**src/rtl/pipe_stage_skid.sv**
```systemverilog
// Parametrised pipeline stage register with a 2-entry skid buffer, flush/bubble
// handling and saturating stall/flush counters. in_ready is driven from a flop only.
module pipe_stage_skid #(
    parameter int CTRL_W     = 16,
    parameter int DATA_W     = 160,
    parameter int CLEAR_DATA = 1,
    parameter int CNT_W      = 16
) (
    input  logic              clk,
    input  logic              rst_n,
    input  logic              in_valid,
    output logic              in_ready,
    input  logic [CTRL_W-1:0] in_ctrl,
    input  logic [DATA_W-1:0] in_data,
    input  logic              clr,
    output logic              out_valid,
    input  logic              out_ready,
    output logic [CTRL_W-1:0] out_ctrl,
    output logic [DATA_W-1:0] out_data,
    output logic [CNT_W-1:0]  stall_cnt,
    output logic [CNT_W-1:0]  flush_cnt
);

    localparam bit CLR_D = (CLEAR_DATA != 0);

    logic              r_main_vld;
    logic [CTRL_W-1:0] r_main_ctrl;
    logic [DATA_W-1:0] r_main_data;
    logic              r_skid_vld;
    logic [CTRL_W-1:0] r_skid_ctrl;
    logic [DATA_W-1:0] r_skid_data;
    logic [CNT_W-1:0]  r_stall_cnt;
    logic [CNT_W-1:0]  r_flush_cnt;

    logic              w_in_fire;
    logic              w_out_fire;

    function automatic logic [CNT_W-1:0] sat_inc(input logic [CNT_W-1:0] v);
        return (&v) ? v : v + {{(CNT_W-1){1'b0}}, 1'b1};
    endfunction

    assign in_ready   = !r_skid_vld;
    assign w_in_fire  = in_valid && !r_skid_vld && !clr;
    assign w_out_fire = r_main_vld && out_ready;

    assign out_valid  = r_main_vld;
    assign out_ctrl   = r_main_ctrl;
    assign out_data   = r_main_data;
    assign stall_cnt  = r_stall_cnt;
    assign flush_cnt  = r_flush_cnt;

    // Control is cleared on every transition to an invalid entry, so out_ctrl is
    // already zero whenever out_valid is low.
    always_ff @(posedge clk or negedge rst_n) begin
        if (!rst_n) begin
            r_main_vld  <= 1'b0;
            r_main_ctrl <= '0;
            r_main_data <= '0;
            r_skid_vld  <= 1'b0;
            r_skid_ctrl <= '0;
            r_skid_data <= '0;
        end else if (clr) begin
            r_main_vld  <= 1'b0;
            r_main_ctrl <= '0;
            r_main_data <= CLR_D ? '0 : r_main_data;
            r_skid_vld  <= 1'b0;
            r_skid_ctrl <= '0;
            r_skid_data <= CLR_D ? '0 : r_skid_data;
        end else if (!r_main_vld) begin
            if (w_in_fire) begin
                r_main_vld  <= 1'b1;
                r_main_ctrl <= in_ctrl;
                r_main_data <= in_data;
            end
        end else if (!r_skid_vld) begin
            if (w_in_fire) begin
                if (w_out_fire) begin
                    r_main_ctrl <= in_ctrl;
                    r_main_data <= in_data;
                end else begin
                    r_skid_vld  <= 1'b1;
                    r_skid_ctrl <= in_ctrl;
                    r_skid_data <= in_data;
                end
            end else if (w_out_fire) begin
                r_main_vld  <= 1'b0;
                r_main_ctrl <= '0;
                r_main_data <= CLR_D ? '0 : r_main_data;
            end
        end else if (w_out_fire) begin
            r_main_ctrl <= r_skid_ctrl;
            r_main_data <= r_skid_data;
            r_skid_vld  <= 1'b0;
            r_skid_ctrl <= '0;
            r_skid_data <= CLR_D ? '0 : r_skid_data;
        end
    end

    always_ff @(posedge clk or negedge rst_n) begin
        if (!rst_n) begin
            r_stall_cnt <= '0;
            r_flush_cnt <= '0;
        end else begin
            if (r_main_vld && !out_ready)
                r_stall_cnt <= sat_inc(r_stall_cnt);
            if (clr)
                r_flush_cnt <= sat_inc(r_flush_cnt);
        end
    end

endmodule

```
**config.mk**
```make
export PLATFORM = asap7
export DESIGN_NAME = pipe_stage_skid
export DESIGN_NICKNAME = d
export VERILOG_FILES = /design/src/rtl/pipe_stage_skid.sv
export SDC_FILE = /design/constraint.sdc
export NUM_CORES = 1
export LEC_CHECK = 0
export BUFFER_PORTS_ARGS = -buffer_cell BUFx3_ASAP7_75t_R
export CAP_MARGIN = 20
export CORE_MARGIN = 1
export CORE_UTILIZATION = 35
export CORNER = TC
export CTS_CLUSTER_DIAMETER = 30
export DETAILED_ROUTE_END_ITERATION = 12
export SETUP_SLACK_MARGIN = 15.0
export SLEW_MARGIN = 25
export SYNTH_ARGS = -nofsm -noshare
export SYNTH_HDL_FRONTEND = slang
export SYNTH_SLANG_ARGS = --single-unit
```
**constraint.sdc**
```tcl
# times in ps, capacitances in fF
create_clock -name clk -period 448 [get_ports clk]
set_input_delay 22.4 -clock clk [delete_from_list [all_inputs] [get_ports clk]]
set_output_delay 22.4 -clock clk [all_outputs]
set_load 0.5 [all_outputs]
```
==> impl_metrics.csv, run 1 <==
group,metric,value,unit
setup_path,r2r_start,"r_skid_vld$_DFFE_PN0P_",
synthesis,synth_compound_gate_area_share,29.65,%
setup_path,arrival,476,ps
sta,drv_slew,60,
finish,multiInputGateArea,117.6,um2
floorplan,core,840.9,um2
floorplan,die_y,31.14,um
synthesis,synthXorXnorAreaFrac,1.187,%
sta,fin_skew,8.201,ps
finish,syn_to_final_growth,35.53,%
placement,port_buffers,390,
finish,drive_gt1_share,49.11,%
pwr,ir_worst_vdd,2857,uV
drt,finalWirelength,8226,um
placement,dpl.hpwl,4930,um
synthesis,avgSynthCellArea,0.1659,um2
setup_path,setup.worst_path.start,"r_skid_vld$_DFFE_PN0P_",
sta,timing.final.ws_setup,43.30,ps
synthesis,synthFlopType,"DFFASRHQNx1",
clock_network,cts_htree_levels,1,
synthesis,ys_seq_area_share,49.24,%
clock_network,clock-sinks,386,
floorplan,initial_core_util,35.34,%
setup_path,path_class,"flip-flop to flip-flop",
placement,place_ws,95.84,ps
sta,finalHoldViolCount,0,
drt,drcViolationCount,0,
drt,wire_per_inst,2.440,um
global_routing,grt_pass1_vias,22480,
setup_path,cp.required,520,ps
pwr,p_leak,0.2855,uW
clock_network,clkTransAtPathRegs,17,ps
synthesis,synth_comb_area_leader,"compound AO/OA/AOI/OAI gates",
synthesis,synth_fa_ha_area_share,0,%
drt,vias,24713,
global_routing,overflow,0,
clock_network,numCtsBuffers,23,
synthesis,yosysTopAreaCell,"DFFASRHQNx1",
synthesis,synth_area_leaders,"DFFASRHQNx1 (49%), AO31x2 (14%), AO221x1 (8.5%)",
sta,timing.final.crit_share,90.33,%
global_routing,grt_start_max_net_pins,183,
clock_network,cts_tree,"done",
sta,slew-limit-headroom,-26.32,%
clock_network,cts_setup_buffers,0,
status,status,"finished, violations left",
synthesis,synthArstFlopShare,100.0,%
worst_hold_path,hp-class,"primary input to flip-flop",
floorplan,pin_count,391,
synthesis,netlist_area,297.2,um2
setup_path,path_max_fanout,182,
finish,register_area,146.3,um2
global_routing,grt.total_usage,9.839,%
synthesis,synth_cells,1791,
worst_hold_path,hold_path_startpoint,"out_ready",
setup_path,crit_path_end_kind,"flip-flop",
status,violations,"slew limit",
drt,drt_iter0_markers,666,
drt,first_pass_iters,5,
synthesis,yosys.area.top_type_share,49.24,%
sta,fin_setup_tns,0,ps
setup_path,start_kind,"flip-flop",
job,maxCapViolCount,0,
sta,setup_viol,0,
clock_network,postCtsHoldBufs,546,
floorplan,fp.dieW,31.14,um
clock_network,clkLatencyLatePin,93,ps
finish,diodes,0,
placement,gp_congestion,0.5626,
sta,min_period,404.7,ps
sta,worstMarginPinSlew,404.2,ps
sta,grt_setup_unrepaired,"no",
synthesis,ys_warn_count,1,
drt,routed_via_density,7.331,
clock_network,cts_max_path_buffers,3,
finish,fillerInstances,3930,
finish,nets,3268,
synthesis,ys_types,32,
synthesis,ys_ff_latch,386,
floorplan,die_area,969.6,um2
clock_network,root_buffer,"BUFx8",
global_routing,grt_pass1_wl,12460,um
synthesis,synth-simple-area-share,8.723,%
sta,max_freq,2.471,GHz
floorplan,row_count,107,
pwr,power_per_cell_area,6064,mW/mm2
drt,ant_nets,0,
[logic make-up (layout without fill, tap and decap cells)]
| family | after synthesis | after routing |
|---|---|---|
| buf+inv | 590 | 1517 |
| flops | 386 | 386 |
| compound gates | 558 | 558 |
| simple gates | 234 | 234 |
| xor+xnor | 22 | 22 |
| other cells | 1 | 386 |
[cells in the mapped netlist, types with 2 or more instances]
cell / n
NOR2x1: 14
BUFx3: 27
OR5x1: 3
AOI21x1: 6
AND2x2: 5
OA211x2: 5
BUFx6f: 14
AO221x1: 174
AND4x1: 3
BUFx4f: 5
NAND2x1: 6
AO31x2: 176
AO21x1: 6
DFFASRHQNx1: 386
OAI22x1: 2
AND5x1: 177
INVx1: 391
AND3x1: 8
XNOR2x2: 22
BUFx2: 152
OR4x1: 6
OR3x1: 10
OA21x2: 184
[layer usage]
metal,track usage (%),share of wire [%],wire length [um]
M2,23.47,36,2953
M3,19.72,47,3901
M4,2.963,13,1060
M5,1.991,3.7,302
M6,0.09615,0.097,8
M7,0,0,0
[cell usage in the layout, fill, tap and decap left out, drive strengths merged, types with 2 or more instances in the layout]
cell type,synthesis,routed
OR4,6,6
TIEHI,1,386
NOR2,14,14
AOI21,6,6
OR5,3,3
AND3,8,8
AND2,5,5
AND5,177,177
OAI22,2,2
AO221,174,174
AO31,176,176
AO21,6,6
OR3,10,10
XNOR2,22,22
AND4,3,3
OA21,184,184
INV,392,400
DFFASRHQN,386,386
OA211,5,5
NAND2,6,6
BUF,198,1116
[registers in the layout, summed over array words and instances, names as in the netlist]
signal	count
flush_cnt	16
out_ctrl	16
out_data	160
out_valid	1
r_skid_ctrl	16
r_skid_data	160
r_skid_vld	1
stall_cnt	16
[cell type report]
class | instances | area share (%)
Multi-Input combinational cell | 814 | 29.20
Sequential cell | 386 | 36.33
Timing Repair Buffer | 1084 | 21.71
Tap cell | 268 | 1.940
Clock inverter | 9 | 0.2426
Tie cell | 386 | 4.192
Clock buffer | 32 | 2.103
Inverter | 392 | 4.279
[path summary, 6_finish.rpt]
check	slack (ps)	to	cells past startpoint
worst max register to register	43	r_skid_data[105]$_DFFE_PN0P_	4
worst min register to register	64	flush_cnt[10]$_DFFE_PN0P_	1
worst max-delay path	43	r_skid_data[105]$_DFFE_PN0P_	4
max in group asynchronous	367	r_skid_data[107]$_DFFE_PN0P_	5
worst min-delay path	4	out_valid$_DFF_PN0_	5
min in group asynchronous	7	out_data[121]$_DFFE_PN0P_	5
[stage by stage]
step / power (uW) / hold WS (ps) / area [um2] / instances / utilization, %
after global placement: 1592 / 38.53 / 345.2 / 2676 / 41.05
after detailed placement: 1596 / 39.38 / 345.2 / 2676 / 41.05
after CTS: 2435 / -38.87 / 394.5 / 3263 / 46.92
final: 2442 / 3.942 / 402.7 / 3371 / 47.90
after floorplan: 1337 / 1.237 / 314.0 / 2176 / -
after global routing: 2522 / -0.4227 / 402.7 / 3371 / 47.90
[report_power, final]
group / switching [uW] / total (uW) / internal (uW)
clock: 378 / 782 / 403
sequential: 63.8 / 920 / 856
combinational: 350 / 741 / 391
total: 792 / 2440 / 1650
[critical path, cell delays in order, from the launching register on]
cell	delay, ps
DFFASRHQNx1	72
BUFx10	53
AND5x1	85
BUFx2	22
AO31x2	23
Power figures use the tool's default switching activity.
==> run 2: changes to the inputs <==
==> constraint.sdc (replaced) <==
# times in ps, capacitances in fF
create_clock -name clk -period 420 [get_ports clk]
set_input_delay 21 -clock clk [delete_from_list [all_inputs] [get_ports clk]]
set_output_delay 21 -clock clk [all_outputs]
set_load 0.5 [all_outputs]
==> run 2 against run 1 <==
Effect of this change:
- the run now ends clean
- sequential share of layout area down 0.38 points
- clock skew increased by 2.5 ps
- clock power up 0.5%
- highest routed layer is now M5
- hold slack improved by 0.63 ps
- total power rose by 5.6%
- via count up 1.4%
- die area unchanged
- first-iteration DRC count grew 9.5%
- fmax up 7.4%
- largest cell class unchanged
==> impl_metrics.csv, run 2 (synthesis results as in run 1) <==
group,metric,value,unit
status,status,"finished, final reports clean",
worst_hold_path,hp-class,"primary input to flip-flop",
setup_path,cp_top_family,"compound AO/OA/AOI/OAI gates",
pwr,p_leak,0.2915,uW
clock_network,cts_setup_buffers,0,
sta,fin_setup_tns,0,ps
finish,final_cell_mix,"BUFx2 (703), BUFx3 (417), INVx1 (390)",
drt,drcViolationCount,0,
clock_network,clkTransAtPathRegs,19,ps
clock_network,cts_tree,"done",
clock_network,clkLatencyLatePin,98,ps
floorplan,row_count,107,
setup_path,path_class,"flip-flop to flip-flop",
drt,vias,25047,
setup_path,crit_buf_inv,2,
floorplan,fp.dieW,31.14,um
setup_path,cpMaxStageDelayCell,"DFFASRHQNx1",
floorplan,initial_core_util,35.34,%
drt,first_pass_iters,4,
floorplan,die_y,31.14,um
finish,final_area,407.0,um2
placement,dpl.hpwl,5073,um
floorplan,core,840.9,um2
global_routing,grt.total_usage,9.946,%
global_routing,grt_start_max_net_pins,182,
finish,drive_gt1_share,50.02,%
setup_path,cp_cell_sequence,"AND3x1 -> AOI211x1 -> BUFx6f -> AO221x1 -> BUFx2 -> OA21x2",
drt,finalWirelength,8395,um
drt,wire_per_inst,2.450,um
clock_network,numCtsBuffers,23,
placement,placed_area,346.2,um2
sta,grt_setup_unrepaired,"no",
global_routing,overflow,0,
pwr,ir_worst_vdd,3068,uV
setup_path,cpPeakStageDelay,94,ps
sta,fin_skew,10.71,ps
job,maxCapViolCount,0,
finish,mostFrequentLayoutCell,"BUFx2",
setup_path,path_max_fanout,92,
placement,port_buffers,390,
global_routing,grt_pass1_wl,12550,um
drt,ant_nets,0,
sta,min_period,376.9,ps
pwr,power_per_cell_area,6334,mW/mm2
sta,max_freq,2.653,GHz
setup_path,cp.required,494,ps
placement,gp_congestion,0.5563,
sta,finalHoldViolCount,0,
setup_path,start_kind,"flip-flop",
global_routing,grt_pass1_vias,22691,
sta,worstMarginPinSlew,262.7,ps
clock_network,cts_max_path_buffers,3,
drt,routed_via_density,7.309,
sta,timing.final.crit_share,89.74,%
clock_network,cts_htree_levels,1,
finish,syn_to_final_growth,36.97,%
setup_path,crit_path_end_kind,"flip-flop",
sta,drv_slew,0,
finish,nets,3327,
clock_network,root_buffer,"BUFx8",
finish,diodes,0,
setup_path,arrival,451,ps
floorplan,pin_count,391,
clock_network,clock-sinks,386,
floorplan,die_area,969.6,um2
drt,drt_iter0_markers,729,
sta,slew-limit-headroom,17.90,%
sta,setup_viol,0,
[run 2: area by class of cell]
class                   count  area (um2)
clock inverters             8      0.7290
flip-flops and latches    386       146.3
repair buffers           1143       92.76
inverters                 392       17.23
well taps                 268       7.815
fillers                  3917       433.8
tie cells                 386       16.88
multi-input cells         814       117.6
clock buffers              30       7.713
[run 2: report_power, final]
| group | total (uW) | switching (uW) | internal (uW) | leakage, uW |
|---|---|---|---|---|
| Sequential | 982 | 68.5 | 913 | 0.0612 |
| Combinational | 810 | 380 | 430 | 0.218 |
| Clock | 786 | 394 | 392 | 0.0128 |
[run 2: worst paths after layout]
check	from	end	slack [ps]	depth (start not counted)
max	out_valid$_DFF_PN0_	out_data[60]$_DFFE_PN0P_	43	6
min	in_data[3]	out_data[3]$_DFFE_PN0P_	5	5
max in group asynchronous	rst_n	out_data[109]$_DFFE_PN0P_	329	5
min reg2reg	out_data[159]$_DFFE_PN0P_	out_data[159]$_DFFE_PN0P_	58	1
min in group asynchronous	rst_n	out_data[119]$_DFFE_PN0P_	5	5
max reg2reg	out_valid$_DFF_PN0_	out_data[60]$_DFFE_PN0P_	43	6
[run 2: metrics by stage]
stage / setup WS (ps) / hold slack, ps / utilization (%) / power [uW] / cells
4_1_cts: 76.70 / -40.78 / 46.93 / 2558 / 3272
6_report: 43.11 / 4.572 / 48.41 / 2578 / 3427
3_5_place_dp: 96.91 / 39.07 / 41.18 / 1707 / 2687
5_1_grt: 46.23 / 0.05004 / 48.41 / 2661 / 3427
3_3_place_gp: 103.6 / 36.65 / 41.18 / 1702 / 2687
2_1_floorplan: 156.8 / -0.1627 / - / 1426 / 2176
[run 2: per-layer routing]
layer / global-route usage, % / vias to the layer above / wire length, um
M1: - / 8787 / -
M2: 23.47 / 13938 / 2950
M3: 20.17 / 2048 / 4053
M4: 3.213 / 274 / 1128
M5: 1.813 / 0 / 262
M6: 0 / 0 / 0
M7: 0 / - / 0
[run 2: worst min-delay path, cell delays in order]
cell and delay (ps):
BUFx2 15, BUFx3 17, BUFx2 19, AO221x1 25, OA21x2 16
[run 2: repair_timing]
| action | in CTS | in global routing |
|---|---|---|
| setup endpoints to repair | 0 | 0 |
| hold buffers | 547 | 152 |
| endpoints found under the hold margin | 472 | 116 |
==> run 3: changes to the inputs <==
==> constraint.sdc (replaced) <==
# times in ps, capacitances in fF
create_clock -name clk -period 381 [get_ports clk]
set_input_delay 19.05 -clock clk [delete_from_list [all_inputs] [get_ports clk]]
set_output_delay 19.05 -clock clk [all_outputs]
set_load 0.5 [all_outputs]
==> run 3 against run 2 <==
Effect of this change:
- critical endpoint is now r_skid_data[99]$_DFFE_PN0P_
- flip-flop and latch count stayed put
- routed wire length is 1.2% lower
- combinational power is 9.9% higher
- clock skew is 2.5 ps lower
- hold slack worse by 2.2 ps
- critical path type unchanged
==> impl_metrics.csv, run 3 (synthesis results as in run 1) <==
group,metric,value,unit
setup_path,cpPeakStageDelay,94,ps
clock_network,numCtsBuffers,23,
floorplan,row_count,107,
setup_path,cp.required,460,ps
setup_path,r2r_slack,23,ps
drt,wl_m2,2947,um
drt,finalWirelength,8298,um
setup_path,path_max_fanout,116,
placement,gp_congestion,0.5594,
finish,multiInputGateArea,117.6,um2
setup_path,r2r_start,"out_valid$_DFF_PN0_",
clock_network,cts_tree,"done",
pwr,clock_power_share,31.3,%
drt,ant_nets,0,
drt,vias,25122,
finish,final_area,409.1,um2
drt,drcViolationCount,0,
worst_hold_path,worstHoldPathCells,4,
sta,drv_slew,0,
clock_network,root_buffer,"BUFx8",
floorplan,fp.dieW,31.14,um
worst_hold_path,hold_path_startpoint,"clr",
clock_network,clkLatencyLatePin,94,ps
sta,timing.final.crit_share,94.02,%
pwr,combPwrFrac,31.0,%
setup_path,rr_endpoint,"r_skid_data[99]$_DFFE_PN0P_",
pwr,power_per_cell_area,7018,mW/mm2
sta,max_freq,2.792,GHz
finish,nets,3362,
setup_path,crit_cells,6,
clock_network,cts_htree_levels,1,
sta,fin_setup_tns,0,ps
pwr,ir_worst_vdd,3572,uV
drt,wl_m4,1080,um
floorplan,initial_core_util,35.34,%
floorplan,die_area,969.6,um2
sta,grt_setup_unrepaired,"no",
clock_network,clock-sinks,386,
global_routing,grt_start_max_net_pins,117,
setup_path,crit_buf_inv,4,
setup_path,start_kind,"flip-flop",
setup_path,cp_top_family,"buffers and inverters",
setup_path,cp_cell_sequence,"INVx4 -> BUFx6f -> AND5x1 -> BUFx2 -> AO31x2 -> BUFx2",
pwr,power.switching,921.8,uW
clock_network,clkTransAtPathRegs,16,ps
drt,drt_iter0_markers,839,
setup_path,crit_path_end_kind,"flip-flop",
setup_path,cpMaxStageDelayCell,"DFFASRHQNx1",
global_routing,overflow,0,
sta,worstMarginPinSlew,317.3,ps
setup_path,arrival,437,ps
pwr,swShare,32.10,%
finish,diodes,0,
sta,slew-limit-headroom,0.8527,%
clock_network,cts_max_path_buffers,3,
global_routing,grt.total_usage,9.785,%
drt,routed_via_density,7.254,
drt,route.m3.wl,3991,um
setup_path,r2r_cells,6,
placement,placed_area,346.4,um2
floorplan,core,840.9,um2
pwr,power_frac_seq,37.7,%
floorplan,die_y,31.14,um
finish,syn_to_final_growth,37.68,%
placement,dpl.hpwl,5128,um
global_routing,grt_pass1_vias,22410,
floorplan,pin_count,391,
job,maxCapViolCount,0,
finish,final_cell_mix,"BUFx2 (739), BUFx3 (421), INVx1 (390)",
sta,setup_viol,0,
sta,min_period,358.2,ps
pwr,p_leak,0.2932,uW
setup_path,crit_top_cell,"BUFx2",
sta,fin_skew,8.156,ps
finish,mostFrequentLayoutCell,"BUFx2",
global_routing,grt_pass1_wl,12400,um
drt,first_pass_iters,4,
worst_hold_path,hold_end,"flush_cnt[0]$_DFFE_PN0P_",
setup_path,path_class,"flip-flop to flip-flop",
status,status,"finished, final reports clean",
finish,drive_gt1_share,50.58,%
pwr,internal_power,1949,uW
pwr,power.total,2871,uW
sta,finalHoldViolCount,0,
finish,fillerInstances,3879,
placement,port_buffers,390,
finish,register_area,146.3,um2
worst_hold_path,hp-class,"primary input to flip-flop",
drt,wire_per_inst,2.396,um
==> run 3: changes by cell type in the layout (fill, tap and decap cells not counted) <==
cell	change
BUFx8	+4
BUFx10	+1
BUFx24	-2
BUFx2	+36
INVx3	-1
INVx5	-1
BUFx6f	-4
BUFx3	+4
INVx8	-1
==> run 3: repair_timing <==
| item | in CTS | in global routing |
|---|---|---|
| setup buffers | 0 | 0 |
| hold buffers | 546 | 190 |
| hold endpoints to repair | 459 | 130 |
==> run 3: how the worst max path moves through the flow <==
stage	startpoint	slack, ps	to
2_1_floorplan	r_skid_vld$_DFFE_PN0P_	118	r_skid_data[100]$_DFFE_PN0P_
3_3_place_gp	out_valid$_DFF_PN0_	53	out_data[117]$_DFFE_PN0P_
4_1_cts	out_valid$_DFF_PN0_	46	out_data[2]$_DFFE_PN0P_
5_1_grt	out_valid$_DFF_PN0_	21	out_data[133]$_DFFE_PN0P_
6_report	out_valid$_DFF_PN0_	23	r_skid_data[99]$_DFFE_PN0P_
3_5_place_dp	out_valid$_DFF_PN0_	49	out_data[121]$_DFFE_PN0P_
==> run 3: power groups by stage <==
stage                     sequential, uW  combinational (uW)  clock, uW
after floorplan                     1090                 482          0
after global placement              1100                 776          0
after detailed placement            1100                 781          0
after CTS                           1080                 860        908
after global routing                1090                 934        942
final                               1080                 890        899
==> run 3: final cells by class <==
type	instances	area share [%]
Clock inverter	5	0.09978
Multi-Input combinational cell	814	28.74
Tie cell	386	4.127
Inverter	392	4.212
Timing Repair Buffer	1178	23.06
Sequential cell	386	35.76
Clock buffer	34	2.088
Tap cell	268	1.910
==> run 3: stage by stage <==
step                setup slack (ps)  cells  hold WS (ps)  util (%)
global route                   21.43   3463        0.1809     48.66
detailed placement             48.82   2688         31.38     41.20
global placement               52.52   2688         27.14     41.20
CTS                            46.43   3273        -42.38     47.01
finish                         22.79   3463         2.358     48.66
floorplan                      117.8   2176        -2.113         -
==> run 3: metal layers <==
layer	track usage, %	share of wire, %	vias up
M4	2.991	13	262
M1	-	-	8858
M2	23.29	36	13988
M5	2.028	3.4	0
M6	0	0	0
M7	0	0	-
M3	19.63	48	2014
==> run 3: worst min-delay path: stages <==
cell	delay (ps)
BUFx2	16
BUFx3	27
AND3x1	33
NOR2x1	13
